**config.mk**
```make
export PLATFORM = ihp-sg13g2
export DESIGN_NAME = display_scan_ctrl
export DESIGN_NICKNAME = d
export VERILOG_FILES = /design/src/rtl/display_pkg.sv /design/src/rtl/bin2bcd_seq.sv /design/src/rtl/display_scan_ctrl.sv
export SDC_FILE = /design/constraint.sdc
export NUM_CORES = 1
export LEC_CHECK = 0
export ABC_AREA = 0
export BUFFER_PORTS_ARGS = -buffer_cell sg13g2_buf_2
export CELL_PAD_IN_SITES_DETAIL_PLACEMENT = 1
export CELL_PAD_IN_SITES_GLOBAL_PLACEMENT = 1
export CORE_UTILIZATION = 49
export DETAILED_ROUTE_END_ITERATION = 10
export GPL_ROUTABILITY_DRIVEN = 0
export PLACE_DENSITY_LB_ADDON = 0.3
export SLEW_MARGIN = 20
export SYNTH_ARGS = -nofsm -noshare
export SYNTH_HDL_FRONTEND = slang
export SYNTH_SLANG_ARGS = --single-unit
```
**constraint.sdc**
```tcl
create_clock -name clk -period 1.17 [get_ports clk]
set_input_delay 0.234 -clock clk [delete_from_list [all_inputs] [get_ports clk]]
set_output_delay 0.234 -clock clk [all_outputs]
set_load 0.01 [all_outputs]
```
**src/rtl/display_pkg.sv**
```systemverilog
// Shared types and constants for the multiplexed 7-segment display feeder.
package display_pkg;

  localparam int BCD_W          = 4;
  localparam int DEF_NUM_DIGITS = 4;

  // Wide enough for any practical digit count; slice to the anode width in use.
  localparam logic [31:0] ANODE_OFF = '1;

  typedef enum logic [1:0] {
    IDLE = 2'd0,
    CONV = 2'd1,
    DONE = 2'd2
  } conv_state_e;

  function automatic int pow10(input int n);
    int r;
    r = 1;
    for (int i = 0; i < n; i++) r = r * 10;
    return r;
  endfunction

  // Largest value displayable on n digits (MAX_DISP for a given digit count).
  function automatic int max_disp(input int n);
    return pow10(n) - 1;
  endfunction

endpackage

```
**src/rtl/bin2bcd_seq.sv**
```systemverilog
// Sequential double-dabble converter: one shift/add-3 iteration per clock,
// with saturation to all-9s and a held result (display) register.
module bin2bcd_seq
  import display_pkg::*;
#(
  parameter int NUM_DIGITS = DEF_NUM_DIGITS,
  parameter int BIN_W      = 14
) (
  input  logic                          clk,
  input  logic                          rst_n,
  input  logic [BIN_W-1:0]              value,
  input  logic                          load,
  output logic                          busy,
  output logic                          ovf,
  output logic [BCD_W*NUM_DIGITS-1:0]   bcd,
  output logic                          done
);

  localparam int          BCD_TOT = BCD_W * NUM_DIGITS;
  localparam int          ITER_W  = $clog2(BIN_W + 1);
  localparam logic [31:0] SAT_VAL = 32'(max_disp(NUM_DIGITS));

  conv_state_e          state, state_d;
  logic [BIN_W-1:0]     shreg;
  logic [BCD_TOT-1:0]   scratch, adj;
  logic [ITER_W-1:0]    iter;
  logic                 sat, sat_q;

  assign sat  = 32'(value) > SAT_VAL;
  assign busy = (state != IDLE);
  assign done = (state == DONE);

  // NOTE: every variable written here gets a default first so no path leaves
  // it unassigned; a missing default is how combinational blocks grow latches.
  always_comb begin
    state_d = state;
    unique case (state)
      IDLE:    if (load) state_d = CONV;
      CONV:    if (iter == ITER_W'(BIN_W - 1)) state_d = DONE;
      DONE:    state_d = IDLE;
      default: state_d = IDLE;
    endcase
  end

  // NOTE: sequential state uses non-blocking assignments so every register
  // samples pre-edge values regardless of statement order.
  always_ff @(posedge clk or negedge rst_n) begin
    if (!rst_n) state <= IDLE;
    else        state <= state_d;
  end

  // Add 3 to every nibble >= 5 ahead of the shift.
  always_comb begin
    adj = scratch;
    for (int i = 0; i < NUM_DIGITS; i++) begin
      if (scratch[i*BCD_W +: BCD_W] >= BCD_W'(5))
        adj[i*BCD_W +: BCD_W] = scratch[i*BCD_W +: BCD_W] + BCD_W'(3);
    end
  end

  // NOTE: the datapath and result register are reset too, so an aborted
  // conversion can never leak a partial value onto the display.
  always_ff @(posedge clk or negedge rst_n) begin
    if (!rst_n) begin
      shreg   <= '0;
      scratch <= '0;
      iter    <= '0;
      sat_q   <= 1'b0;
      ovf     <= 1'b0;
      bcd     <= '0;
    end else begin
      unique case (state)
        IDLE: if (load) begin
          shreg   <= sat ? BIN_W'(SAT_VAL) : value;
          scratch <= '0;
          iter    <= '0;
          sat_q   <= sat;
        end
        CONV: begin
          {scratch, shreg} <= {adj, shreg} << 1;
          iter             <= iter + ITER_W'(1);
        end
        DONE: begin
          bcd <= scratch;
          ovf <= sat_q;
        end
        default: ;
      endcase
    end
  end

endmodule

```
**src/rtl/display_scan_ctrl.sv**
```systemverilog
// Display feeder top: binary-to-BCD conversion plus free-running digit scan
// with registered digit/anode outputs and optional leading-zero blanking.
module display_scan_ctrl
  import display_pkg::*;
#(
  parameter int NUM_DIGITS  = DEF_NUM_DIGITS,
  parameter int BIN_W       = 14,
  parameter int REFRESH_DIV = 100000,
  parameter int LZ_BLANK    = 0
) (
  input  logic                  clk,
  input  logic                  rst_n,
  input  logic [BIN_W-1:0]      value,
  input  logic                  load,
  output logic                  busy,
  output logic                  ovf,
  output logic [BCD_W-1:0]      digit,
  output logic [NUM_DIGITS-1:0] anode
);

  localparam int CNT_W = (REFRESH_DIV > 1) ? $clog2(REFRESH_DIV) : 1;
  localparam int IDX_W = (NUM_DIGITS > 1) ? $clog2(NUM_DIGITS) : 1;
  localparam logic [NUM_DIGITS-1:0] ALL_OFF   = ANODE_OFF[NUM_DIGITS-1:0];
  localparam logic [NUM_DIGITS-1:0] ANODE_RST = ALL_OFF & ~NUM_DIGITS'(1);

  logic [BCD_W*NUM_DIGITS-1:0] bcd;
  logic                        done;
  logic [CNT_W-1:0]            cnt;
  logic [IDX_W-1:0]            idx;
  logic [NUM_DIGITS-1:0]       lz, anode_d;
  logic [BCD_W-1:0]            digit_d;
  logic                        seen_nz;

  bin2bcd_seq #(
    .NUM_DIGITS (NUM_DIGITS),
    .BIN_W      (BIN_W)
  ) u_conv (
    .clk   (clk),
    .rst_n (rst_n),
    .value (value),
    .load  (load),
    .busy  (busy),
    .ovf   (ovf),
    .bcd   (bcd),
    .done  (done)
  );

  always_ff @(posedge clk or negedge rst_n) begin
    if (!rst_n) begin
      cnt <= '0;
      idx <= '0;
    end else if (cnt == CNT_W'(REFRESH_DIV - 1)) begin
      cnt <= '0;
      idx <= (idx == IDX_W'(NUM_DIGITS - 1)) ? '0 : idx + IDX_W'(1);
    end else begin
      cnt <= cnt + CNT_W'(1);
    end
  end

  // A digit is a leading zero when it and every digit above it are zero.
  always_comb begin
    seen_nz = 1'b0;
    lz      = '0;
    for (int i = NUM_DIGITS - 1; i >= 0; i--) begin
      if (bcd[i*BCD_W +: BCD_W] != '0) seen_nz = 1'b1;
      lz[i] = !seen_nz && (i != 0);
    end
  end

  always_comb begin
    digit_d = bcd[int'(idx)*BCD_W +: BCD_W];
    anode_d = ALL_OFF;
    if (!((LZ_BLANK != 0) && lz[idx])) anode_d[idx] = 1'b0;
  end

  // Digit and anode share one register stage so they always switch together.
  always_ff @(posedge clk or negedge rst_n) begin
    if (!rst_n) begin
      digit <= '0;
      anode <= ANODE_RST;
    end else begin
      digit <= digit_d;
      anode <= anode_d;
    end
  end

endmodule

```
==> impl_metrics.env, run 1 <==
export IMPL_finalPower_mw=8.95
export IMPL_clk_insertion_delay_late_ns=0.34
export IMPL_clkSinkCount=81
export IMPL_totalWireLength_mm=11.2
export IMPL_pin_count=27
export IMPL_power_density_nw_per_um2=1140
export IMPL_cp_end_kind="flop"
export IMPL_post_drt_wl_per_cell_um=25.2
export IMPL_drc=0
export IMPL_die_w_um=153
export IMPL_ctsHoldBuffers=0
export IMPL_wl_metal3_mm=4.86
export IMPL_fmaxAchievable_ghz=0.926
export IMPL_drv_fanout=1
export IMPL_grt_start_max_net_pins=17
export IMPL_cts_buffer_depth=2
export IMPL_final_cell_count_no_fill=444
export IMPL_overflow=0
export IMPL_postSynthCellCount=356
export IMPL_viasPerCell=6.31
export IMPL_io_buffers=26
export IMPL_postRouteAntennaNets=0
export IMPL_num_fill_cells=843
export IMPL_wl_metal2_mm=6.18
export IMPL_worst_slew_pin_slew_ns=0.254
export IMPL_htreeDepth=4
export IMPL_violations="fanout limit"
export IMPL_worstHoldPathType="in -> reg"
export IMPL_syn_nets=373
export IMPL_post_route_min_period_ns=1.08
export IMPL_fin_tns_setup_ns=0
export IMPL_dp_hpwl_mm=8.45
export IMPL_cp_required_ns=1.38
export IMPL_layout_common_cells="dfrbpq_1 (79), o21ai_1 (44), nand2_1 (37), buf_2 (36), inv_1 (35)"
export IMPL_first_iter_violations=136
export IMPL_ir_worst_vdd_mv=22.7
export IMPL_taps=0
export IMPL_worstPathMaxFanout=6
export IMPL_root_buffer="buf_4"
export IMPL_min_period_over_period=0.923
export IMPL_antenna_found_initial=0
export IMPL_relSlewSlack=0.899
export IMPL_finalMaxSlewViolations=0
export IMPL_power_leakage_nw=346
export IMPL_cp_start_kind="flop"
export IMPL_core_area_sq_um=13300
export IMPL_finalClockSkew_ns=0.00449
export IMPL_arrival_ns=1.29
export IMPL_first_pass_iters=4
export IMPL_final_common_cell="dfrbpq_1"
export IMPL_utilization=0.588
export IMPL_fp_row_count=30
export IMPL_cts_buffers=17
export IMPL_synth_ff_latch_count=81
export IMPL_synth_warnings=1
export IMPL_synth_area_per_cell_sq_um=19.1
export IMPL_drive_above_1_share=0.153
export IMPL_cts_tree="done"
export IMPL_fin_nets=448
export IMPL_crit_type="reg -> reg"
export IMPL_fin_hold_ws_ns=0.0713
export IMPL_finalSetupViolCount=0
export IMPL_final_hold_viol_count=0
export IMPL_grt_usage=0.0690
export IMPL_route_vias_total=2800
export IMPL_synth_cell_types=33
export IMPL_syn_area_sq_um=6810
export IMPL_status="finished, violations left"
export IMPL_area_growth_pct=15.0
export IMPL_grt_pass1_wl_mm=18.6
export IMPL_start_util=0.511
export IMPL_place_inst=407
export IMPL_die_h_um=153
export IMPL_clkTransAtPathRegs_ns=0.03
export IMPL_maxCapViolCount=0
export IMPL_metal4_wirelength_um=159
export IMPL_yosysSeqAreaShare=0.582
export IMPL_diodes=0
export IMPL_dieArea_sq_um=23400
export IMPL_grt_pass1_vias=2957
## worst paths after layout
path,from,to,slack [ns],depth (start not counted)
setup / recovery,cnt[0]$_DFF_PN0_,cnt[14]$_DFF_PN0_,0.09,4
hold / removal,value[11],u_conv.shreg[11]$_DFFE_PN0P_,0.07,3
setup reg to reg,cnt[0]$_DFF_PN0_,cnt[14]$_DFF_PN0_,0.09,4
hold reg to reg,u_conv.shreg[0]$_DFFE_PN0P_,u_conv.shreg[0]$_DFFE_PN0P_,0.29,2
max in group asynchronous,rst_n,cnt[15]$_DFF_PN0_,0.64,3
min in group asynchronous,rst_n,u_conv.iter[0]$_DFFE_PN0P_,0.16,1
## synth_stat cells, drive strengths merged
cell type,n,area (sq um)
dfrbpq,81,3970
o21ai,44,399
nand2,37,269
nor2,22,167
inv,21,120
mux2,17,308
buf,15,123
a21o,12,152
a21oi,12,114
a22oi,12,130
nand3,11,99.8
xor2,11,160
nor3,9,81.6
xnor2,8,116
nand4,7,76.2
and4,6,87.1
nor2b,6,58.1
nand2b,5,45.4
mux4,4,152
nor4,4,54.4
or2,4,36.3
and2,3,27.2
nand3b,2,25.4
a221oi,1,14.5
or3,1,12.7
or4,1,14.5
## state kept, by name (all words and copies together), names as in the netlist
register / cells
u_conv.scratch: 16
anode: 4
u_conv.state: 2
u_conv.ovf: 1
digit: 4
idx: 2
u_conv.bcd: 16
u_conv.iter: 4
u_conv.sat_q: 1
u_conv.shreg: 14
cnt: 17
## repair_timing
action / 4_1_cts / 5_1_grt
gates resized for setup: 2 / 4
pin swaps: 0 / 2
setup buffers: 0 / 5
setup endpoints to repair: 1 / 11
## routing by layer
layer | track usage | part of all wire
Metal5 | 0 | 0
Metal3 | 0.104 | 0.43
Metal2 | 0.182 | 0.55
Metal4 | 0 | 0.014
## cell type report
class,instances,area [sq um],share of cell area
Sequential cell,81,3970,0.507
Multi-Input combinational cell,239,2600,0.332
Timing Repair Buffer,71,670,0.0854
Clock buffer,17,392,0.0500
Inverter,21,120,0.0153
Clock inverter,15,81.6,0.0104
## worst max-delay path: stages, from the launching register on
cell,delay [ns]
dfrbpq_1,0.25
and4_2,0.24
nand3_1,0.17
nor3_1,0.17
xor2_1,0.13
## cells by family (layout without fill, tap and decap cells)
| family | Yosys count | in the layout | share of synthesized area |
|---|---|---|---|
| xor gates and xnor gates | 19 | 19 | 0.0405 |
| AOI/OAI and AO/OA | 81 | 81 | 0.119 |
| and+or+nand+nor | 118 | 118 | 0.155 |
| DFF | 81 | 81 | 0.582 |
| buffers and inverters | 36 | 124 | 0.0357 |
| muxes | 21 | 21 | 0.0676 |
## per-stage QoR
step	cell area, sq um	setup slack (ns)
after floorplan	6810	0.189
after CTS	7790	0.0210
after global routing	7840	-0.0133
final	7840	0.0905
after global placement	7310	0.0814
after detailed placement	7310	0.0516
## power by group
group	switching, mW	internal (mW)	total (mW)
registers	0.439	4.90	5.34
logic	0.911	0.884	1.80
clock network	0.739	1.07	1.81
Power figures use the tool's default switching activity.
==> run 2: changes to the inputs <==
--- a/config.mk
+++ b/config.mk
@@ -12,7 +12,8 @@
 export CORE_UTILIZATION = 49
 export DETAILED_ROUTE_END_ITERATION = 10
 export GPL_ROUTABILITY_DRIVEN = 0
-export PLACE_DENSITY_LB_ADDON = 0.3
+export PLACE_DENSITY_LB_ADDON = 0.2
+export SKIP_LAST_GASP = 1
 export SLEW_MARGIN = 20
 export SYNTH_ARGS = -nofsm -noshare
 export SYNTH_HDL_FRONTEND = slang
==> impl_metrics.env, run 2 (synthesized netlist as in run 1, its figures left out) <==
export IMPL_fin_nets=454
export IMPL_largest_reg_flops=17
export IMPL_postRouteAntennaNets=0
export IMPL_pin_count=27
export IMPL_power_density_nw_per_um2=1150
export IMPL_fin_tns_setup_ns=0
export IMPL_root_buffer="buf_4"
export IMPL_taps=0
export IMPL_fmaxAchievable_ghz=0.897
export IMPL_drc=0
export IMPL_wl_metal2_mm=6.23
export IMPL_antenna_found_initial=0
export IMPL_cp_start_kind="flop"
export IMPL_grt_pass1_vias=3077
export IMPL_totalWireLength_mm=11.7
export IMPL_finalMaxSlewViolations=0
export IMPL_worstPathMaxFanout=5
export IMPL_io_buffers=26
export IMPL_finalClockSkew_ns=0.00791
export IMPL_finalSetupViolCount=0
export IMPL_clkSinkCount=81
export IMPL_first_iter_violations=159
export IMPL_largestRegisters="cnt (17), u_conv.bcd (16), u_conv.scratch (16)"
export IMPL_relSlewSlack=0.905
export IMPL_worstHoldPathType="in -> reg"
export IMPL_drv_fanout=1
export IMPL_final_common_cell="dfrbpq_1"
export IMPL_worst_slew_pin_slew_ns=0.238
export IMPL_clkTransAtPathRegs_ns=0.04
export IMPL_die_h_um=153
export IMPL_core_area_sq_um=13300
export IMPL_final_hold_viol_count=0
export IMPL_power_leakage_nw=346
export IMPL_crit_type="reg -> reg"
export IMPL_diodes=0
export IMPL_violations="fanout limit"
export IMPL_grt_start_max_net_pins=17
export IMPL_first_pass_iters=4
export IMPL_utilization=0.587
export IMPL_cp_required_ns=1.38
export IMPL_wl_metal3_mm=5.22
export IMPL_htreeDepth=4
export IMPL_die_w_um=153
export IMPL_cp_end_kind="flop"
export IMPL_clk_insertion_delay_late_ns=0.34
export IMPL_dieArea_sq_um=23400
export IMPL_min_period_over_period=0.953
export IMPL_post_route_min_period_ns=1.12
export IMPL_cts_buffers=17
export IMPL_grt_pass1_wl_mm=19.2
export IMPL_post_drt_wl_per_cell_um=26.0
export IMPL_fin_hold_ws_ns=0.0607
export IMPL_start_util=0.511
export IMPL_cts_tree="done"
export IMPL_fp_row_count=30
export IMPL_area_growth_pct=14.8
export IMPL_drive_above_1_share=0.133
export IMPL_cts_buffer_depth=2
export IMPL_overflow=0
export IMPL_top_register="cnt"
export IMPL_dp_hpwl_mm=8.63
export IMPL_viasPerCell=6.26
export IMPL_route_vias_total=2815
export IMPL_layout_common_cells="dfrbpq_1 (80), o21ai_1 (44), buf_1 (41), nand2_1 (37), inv_1 (35)"
export IMPL_metal4_wirelength_um=240
export IMPL_arrival_ns=1.33
export IMPL_grt_usage=0.0712
export IMPL_finalPower_mw=9.00
export IMPL_finalWorstSetupSlack_ns=0.0548
export IMPL_maxCapViolCount=0
export IMPL_ir_worst_vdd_mv=15.0
export IMPL_status="finished, violations left"
export IMPL_dp_slack_ns=0.0551
-- run 2: path summary, 6_finish.rpt --
check | cells after the start | slack (ns) | startpoint | to
max reg2reg | 4 | 0.05 | cnt[8]$_DFF_PN0_ | idx[1]$_DFFE_PN0P_
min reg2reg | 2 | 0.29 | u_conv.sat_q$_DFFE_PN0P_ | u_conv.sat_q$_DFFE_PN0P_
min | 3 | 0.06 | value[12] | u_conv.shreg[12]$_DFFE_PN0P_
max in group asynchronous | 3 | 0.66 | rst_n | u_conv.scratch[13]$_DFFE_PN0P_
max | 4 | 0.05 | cnt[8]$_DFF_PN0_ | idx[1]$_DFFE_PN0P_
min in group asynchronous | 1 | 0.10 | rst_n | u_conv.scratch[0]$_DFFE_PN0P_
-- run 2: cell type report --
| type | instances | area [sq um] |
|---|---|---|
| fillers | 829 | 5510 |
| flip-flops and latches | 81 | 3970 |
| multi-input cells | 239 | 2600 |
| repair buffers | 77 | 659 |
| clock buffers | 17 | 392 |
| inverters | 21 | 120 |
| clock inverters | 15 | 81.6 |
-- run 2: metal layers --
metal	part of all wire	track usage
Metal4	0.021	0
Metal2	0.53	0.182
Metal3	0.45	0.112
Metal5	0	0
-- run 2: critical path: stages (launching register included) --
cell and delay (ns):
dfrbpq_1 0.23, nor4_2 0.21, nand4_1 0.23, nor3_1 0.19, xor2_1 0.13
-- run 2: per-stage QoR --
stage	instance area (sq um)	std cells
global route	7820	450
finish	7820	450
detailed placement	7310	414
CTS	7790	446
global placement	7310	414
floorplan	6810	356
-- run 2: where the power goes --
part	internal [mW]	switching [mW]	total, mW
Clock	1.07	0.753	1.82
Combinational	0.900	0.920	1.82
Sequential	4.90	0.455	5.36
Total	6.87	2.13	9.00
-- run 2: timing repair --
item / CTS / global route
gates cloned: 0 / 0
setup buffers: 0 / 4
pin swaps: 0 / 3
gates resized for setup: 2 / 1
hold buffers: 0 / 0
setup endpoints to repair: 1 / 4
==> run 3: changes to the inputs <==
--- a/config.mk
+++ b/config.mk
@@ -9,7 +9,7 @@
 export BUFFER_PORTS_ARGS = -buffer_cell sg13g2_buf_2
 export CELL_PAD_IN_SITES_DETAIL_PLACEMENT = 1
 export CELL_PAD_IN_SITES_GLOBAL_PLACEMENT = 1
-export CORE_UTILIZATION = 49
+export CORE_UTILIZATION = 44
 export DETAILED_ROUTE_END_ITERATION = 10
 export GPL_ROUTABILITY_DRIVEN = 0
 export PLACE_DENSITY_LB_ADDON = 0.2
==> constraint.sdc (replaced) <==
create_clock -name clk -period 0.89 [get_ports clk]
set_input_delay 0.178 -clock clk [delete_from_list [all_inputs] [get_ports clk]]
set_output_delay 0.178 -clock clk [all_outputs]
set_load 0.01 [all_outputs]
==> impl_metrics.env, run 3 (synthesized netlist as in run 1, its figures left out) <==
export IMPL_status="finished, violations left"
export IMPL_violations="fanout limit, setup timing"
export IMPL_dp_hpwl_mm=9.33
export IMPL_clkTransAtPathRegs_ns=0.04
export IMPL_grt_usage=0.0727
export IMPL_min_period_over_period=1.12
export IMPL_drive_above_1_share=0.271
export IMPL_cts_buffers=17
export IMPL_path_buf_inv=1
export IMPL_pwr_share_clk=0.194
export IMPL_core_area_sq_um=15000
export IMPL_die_h_um=159
export IMPL_antenna_found_initial=0
export IMPL_diodes=0
export IMPL_final_common_cell="dfrbpq_1"
export IMPL_fp_row_count=32
export IMPL_post_route_min_period_ns=0.998
export IMPL_power_leakage_nw=391
export IMPL_viasPerCell=5.88
export IMPL_place_inst=461
export IMPL_dp_slack_ns=-0.129
export IMPL_first_pass_iters=4
export IMPL_fmaxAchievable_ghz=1.00
export IMPL_clkSinkCount=81
export IMPL_intPower_mw=9.52
export IMPL_taps=0
export IMPL_start_util=0.455
export IMPL_htreeDepth=4
export IMPL_post_drt_wl_per_cell_um=25.6
export IMPL_relSlewSlack=0.919
export IMPL_route_vias_total=3062
export IMPL_netSwitchingFraction=0.240
export IMPL_cp_slowest_cell="or4_1"
export IMPL_largestRegisters="cnt (17), u_conv.bcd (16), u_conv.scratch (16)"
export IMPL_largest_reg_flops=17
export IMPL_dieArea_sq_um=25400
export IMPL_layout_common_cells="dfrbpq_1 (67), buf_1 (66), buf_2 (53), o21ai_1 (44), buf_8 (38)"
export IMPL_crit_type="reg -> reg"
export IMPL_fin_hold_ws_ns=0.0303
export IMPL_die_w_um=159
export IMPL_grt_start_max_net_pins=17
export IMPL_p_seq_frac=0.565
export IMPL_power_density_nw_per_um2=1410
export IMPL_ir_worst_vdd_mv=23.7
export IMPL_drv_fanout=1
export IMPL_finalWorstSetupSlack_ns=-0.108
export IMPL_drc=0
export IMPL_worstHoldPathType="in -> reg"
export IMPL_io_buffers=26
export IMPL_clk_insertion_delay_late_ns=0.33
export IMPL_num_fill_cells=949
export IMPL_worstPathMaxFanout=3
export IMPL_area_growth_pct=30.5
export IMPL_cp_cell_sequence="nand4_1 -> buf_4 -> or4_1 -> or3_1 -> a21oi_2"
export IMPL_grt_pass1_wl_mm=21.5
export IMPL_finalSetupViolCount=24
export IMPL_grt_pass1_vias=3295
export IMPL_pwr_share_comb=0.241
export IMPL_first_iter_violations=139
export IMPL_final_cell_count_no_fill=521
export IMPL_fin_tns_setup_ns=-1.03
export IMPL_cts_tree="done"
export IMPL_cp_required_ns=1.10
export IMPL_worst_slew_pin_slew_ns=0.202
export IMPL_arrival_ns=1.21
export IMPL_cp_start_kind="flop"
export IMPL_rsz0062_at_grt="true"
export IMPL_totalWireLength_mm=13.3
export IMPL_postRouteAntennaNets=0
export IMPL_finalClockSkew_ns=0.00502
export IMPL_top_register="cnt"
export IMPL_utilization=0.594
export IMPL_root_buffer="buf_4"
export IMPL_power_switching_mw=3.00
export IMPL_final_hold_viol_count=0
export IMPL_slowest_delay_ns=0.24
export IMPL_cts_buffer_depth=2
export IMPL_finalMaxSlewViolations=0
export IMPL_cp_end_kind="flop"
export IMPL_cp_top_family="simple AND/OR/NAND/NOR gates"
export IMPL_maxCapViolCount=0
export IMPL_overflow=0
export IMPL_pin_count=27
export IMPL_fin_nets=525
-- run 3: cell types whose count changed in the layout (fill, tap and decap cells not counted), sizes merged --
cell,delta
dlygate4sd3,+2
buf,+69
-- run 3: path summary, 6_finish.rpt --
kind / start / end / slack, ns / cells after the start
max: cnt[3]$_DFF_PN0_ / cnt[16]$_DFF_PN0_ / -0.11 / 5
max in group asynchronous: rst_n / u_conv.bcd[5]$_DFFE_PN0P_ / 0.50 / 3
min in group asynchronous: rst_n / u_conv.scratch[0]$_DFFE_PN0P_ / 0.15 / 2
max reg2reg: cnt[3]$_DFF_PN0_ / cnt[16]$_DFF_PN0_ / -0.11 / 5
min reg2reg: u_conv.sat_q$_DFFE_PN0P_ / u_conv.sat_q$_DFFE_PN0P_ / 0.29 / 2
min: value[2] / u_conv.shreg[2]$_DFFE_PN0P_ / 0.03 / 3
-- run 3: power groups by stage --
stage / clock, mW / combinational [mW] / sequential, mW
floorplan: 0 / 1.67 / 6.86
global placement: 0 / 2.41 / 7.07
detailed placement: 0 / 2.49 / 7.11
CTS: 2.49 / 2.57 / 7.06
global route: 2.65 / 3.33 / 7.18
finish: 2.43 / 3.02 / 7.07
-- run 3: timing repair --
item,4_1_cts,5_1_grt
setup buffers,16,17
hold buffers,1,1
resized for setup,14,53
pin swaps,18,37
setup endpoints to repair,43,60
hold endpoints to repair,1,1
-- run 3: per-stage QoR --
step                      instance area (sq um)  power (mW)
after floorplan                            6850        8.53
after global placement                     7820        9.48
after detailed placement                   7820        9.60
after CTS                                  8490        12.1
after global routing                       8890        13.2
final                                      8890        12.5
-- run 3: layout make-up --
class	count	area, sq um	share of cell area
Multi-Input combinational cell	239	2720	0.306
Clock buffer	17	392	0.0441
Clock inverter	15	81.6	0.00918
Inverter	21	125	0.0141
Timing Repair Buffer	148	1580	0.178
Sequential cell	81	3990	0.449
-- run 3: metal layers --
layer / wire length (um) / GRT usage
Metal2: 7930 / 0.198
Metal3: 5290 / 0.105
Metal4: 103 / 0
Metal5: 0 / 0
-- run 3: tightest hold or removal path, cell delays in order --
cell	delay, ns
buf_2	0.06
inv_1	0.04
a22oi_1	0.06
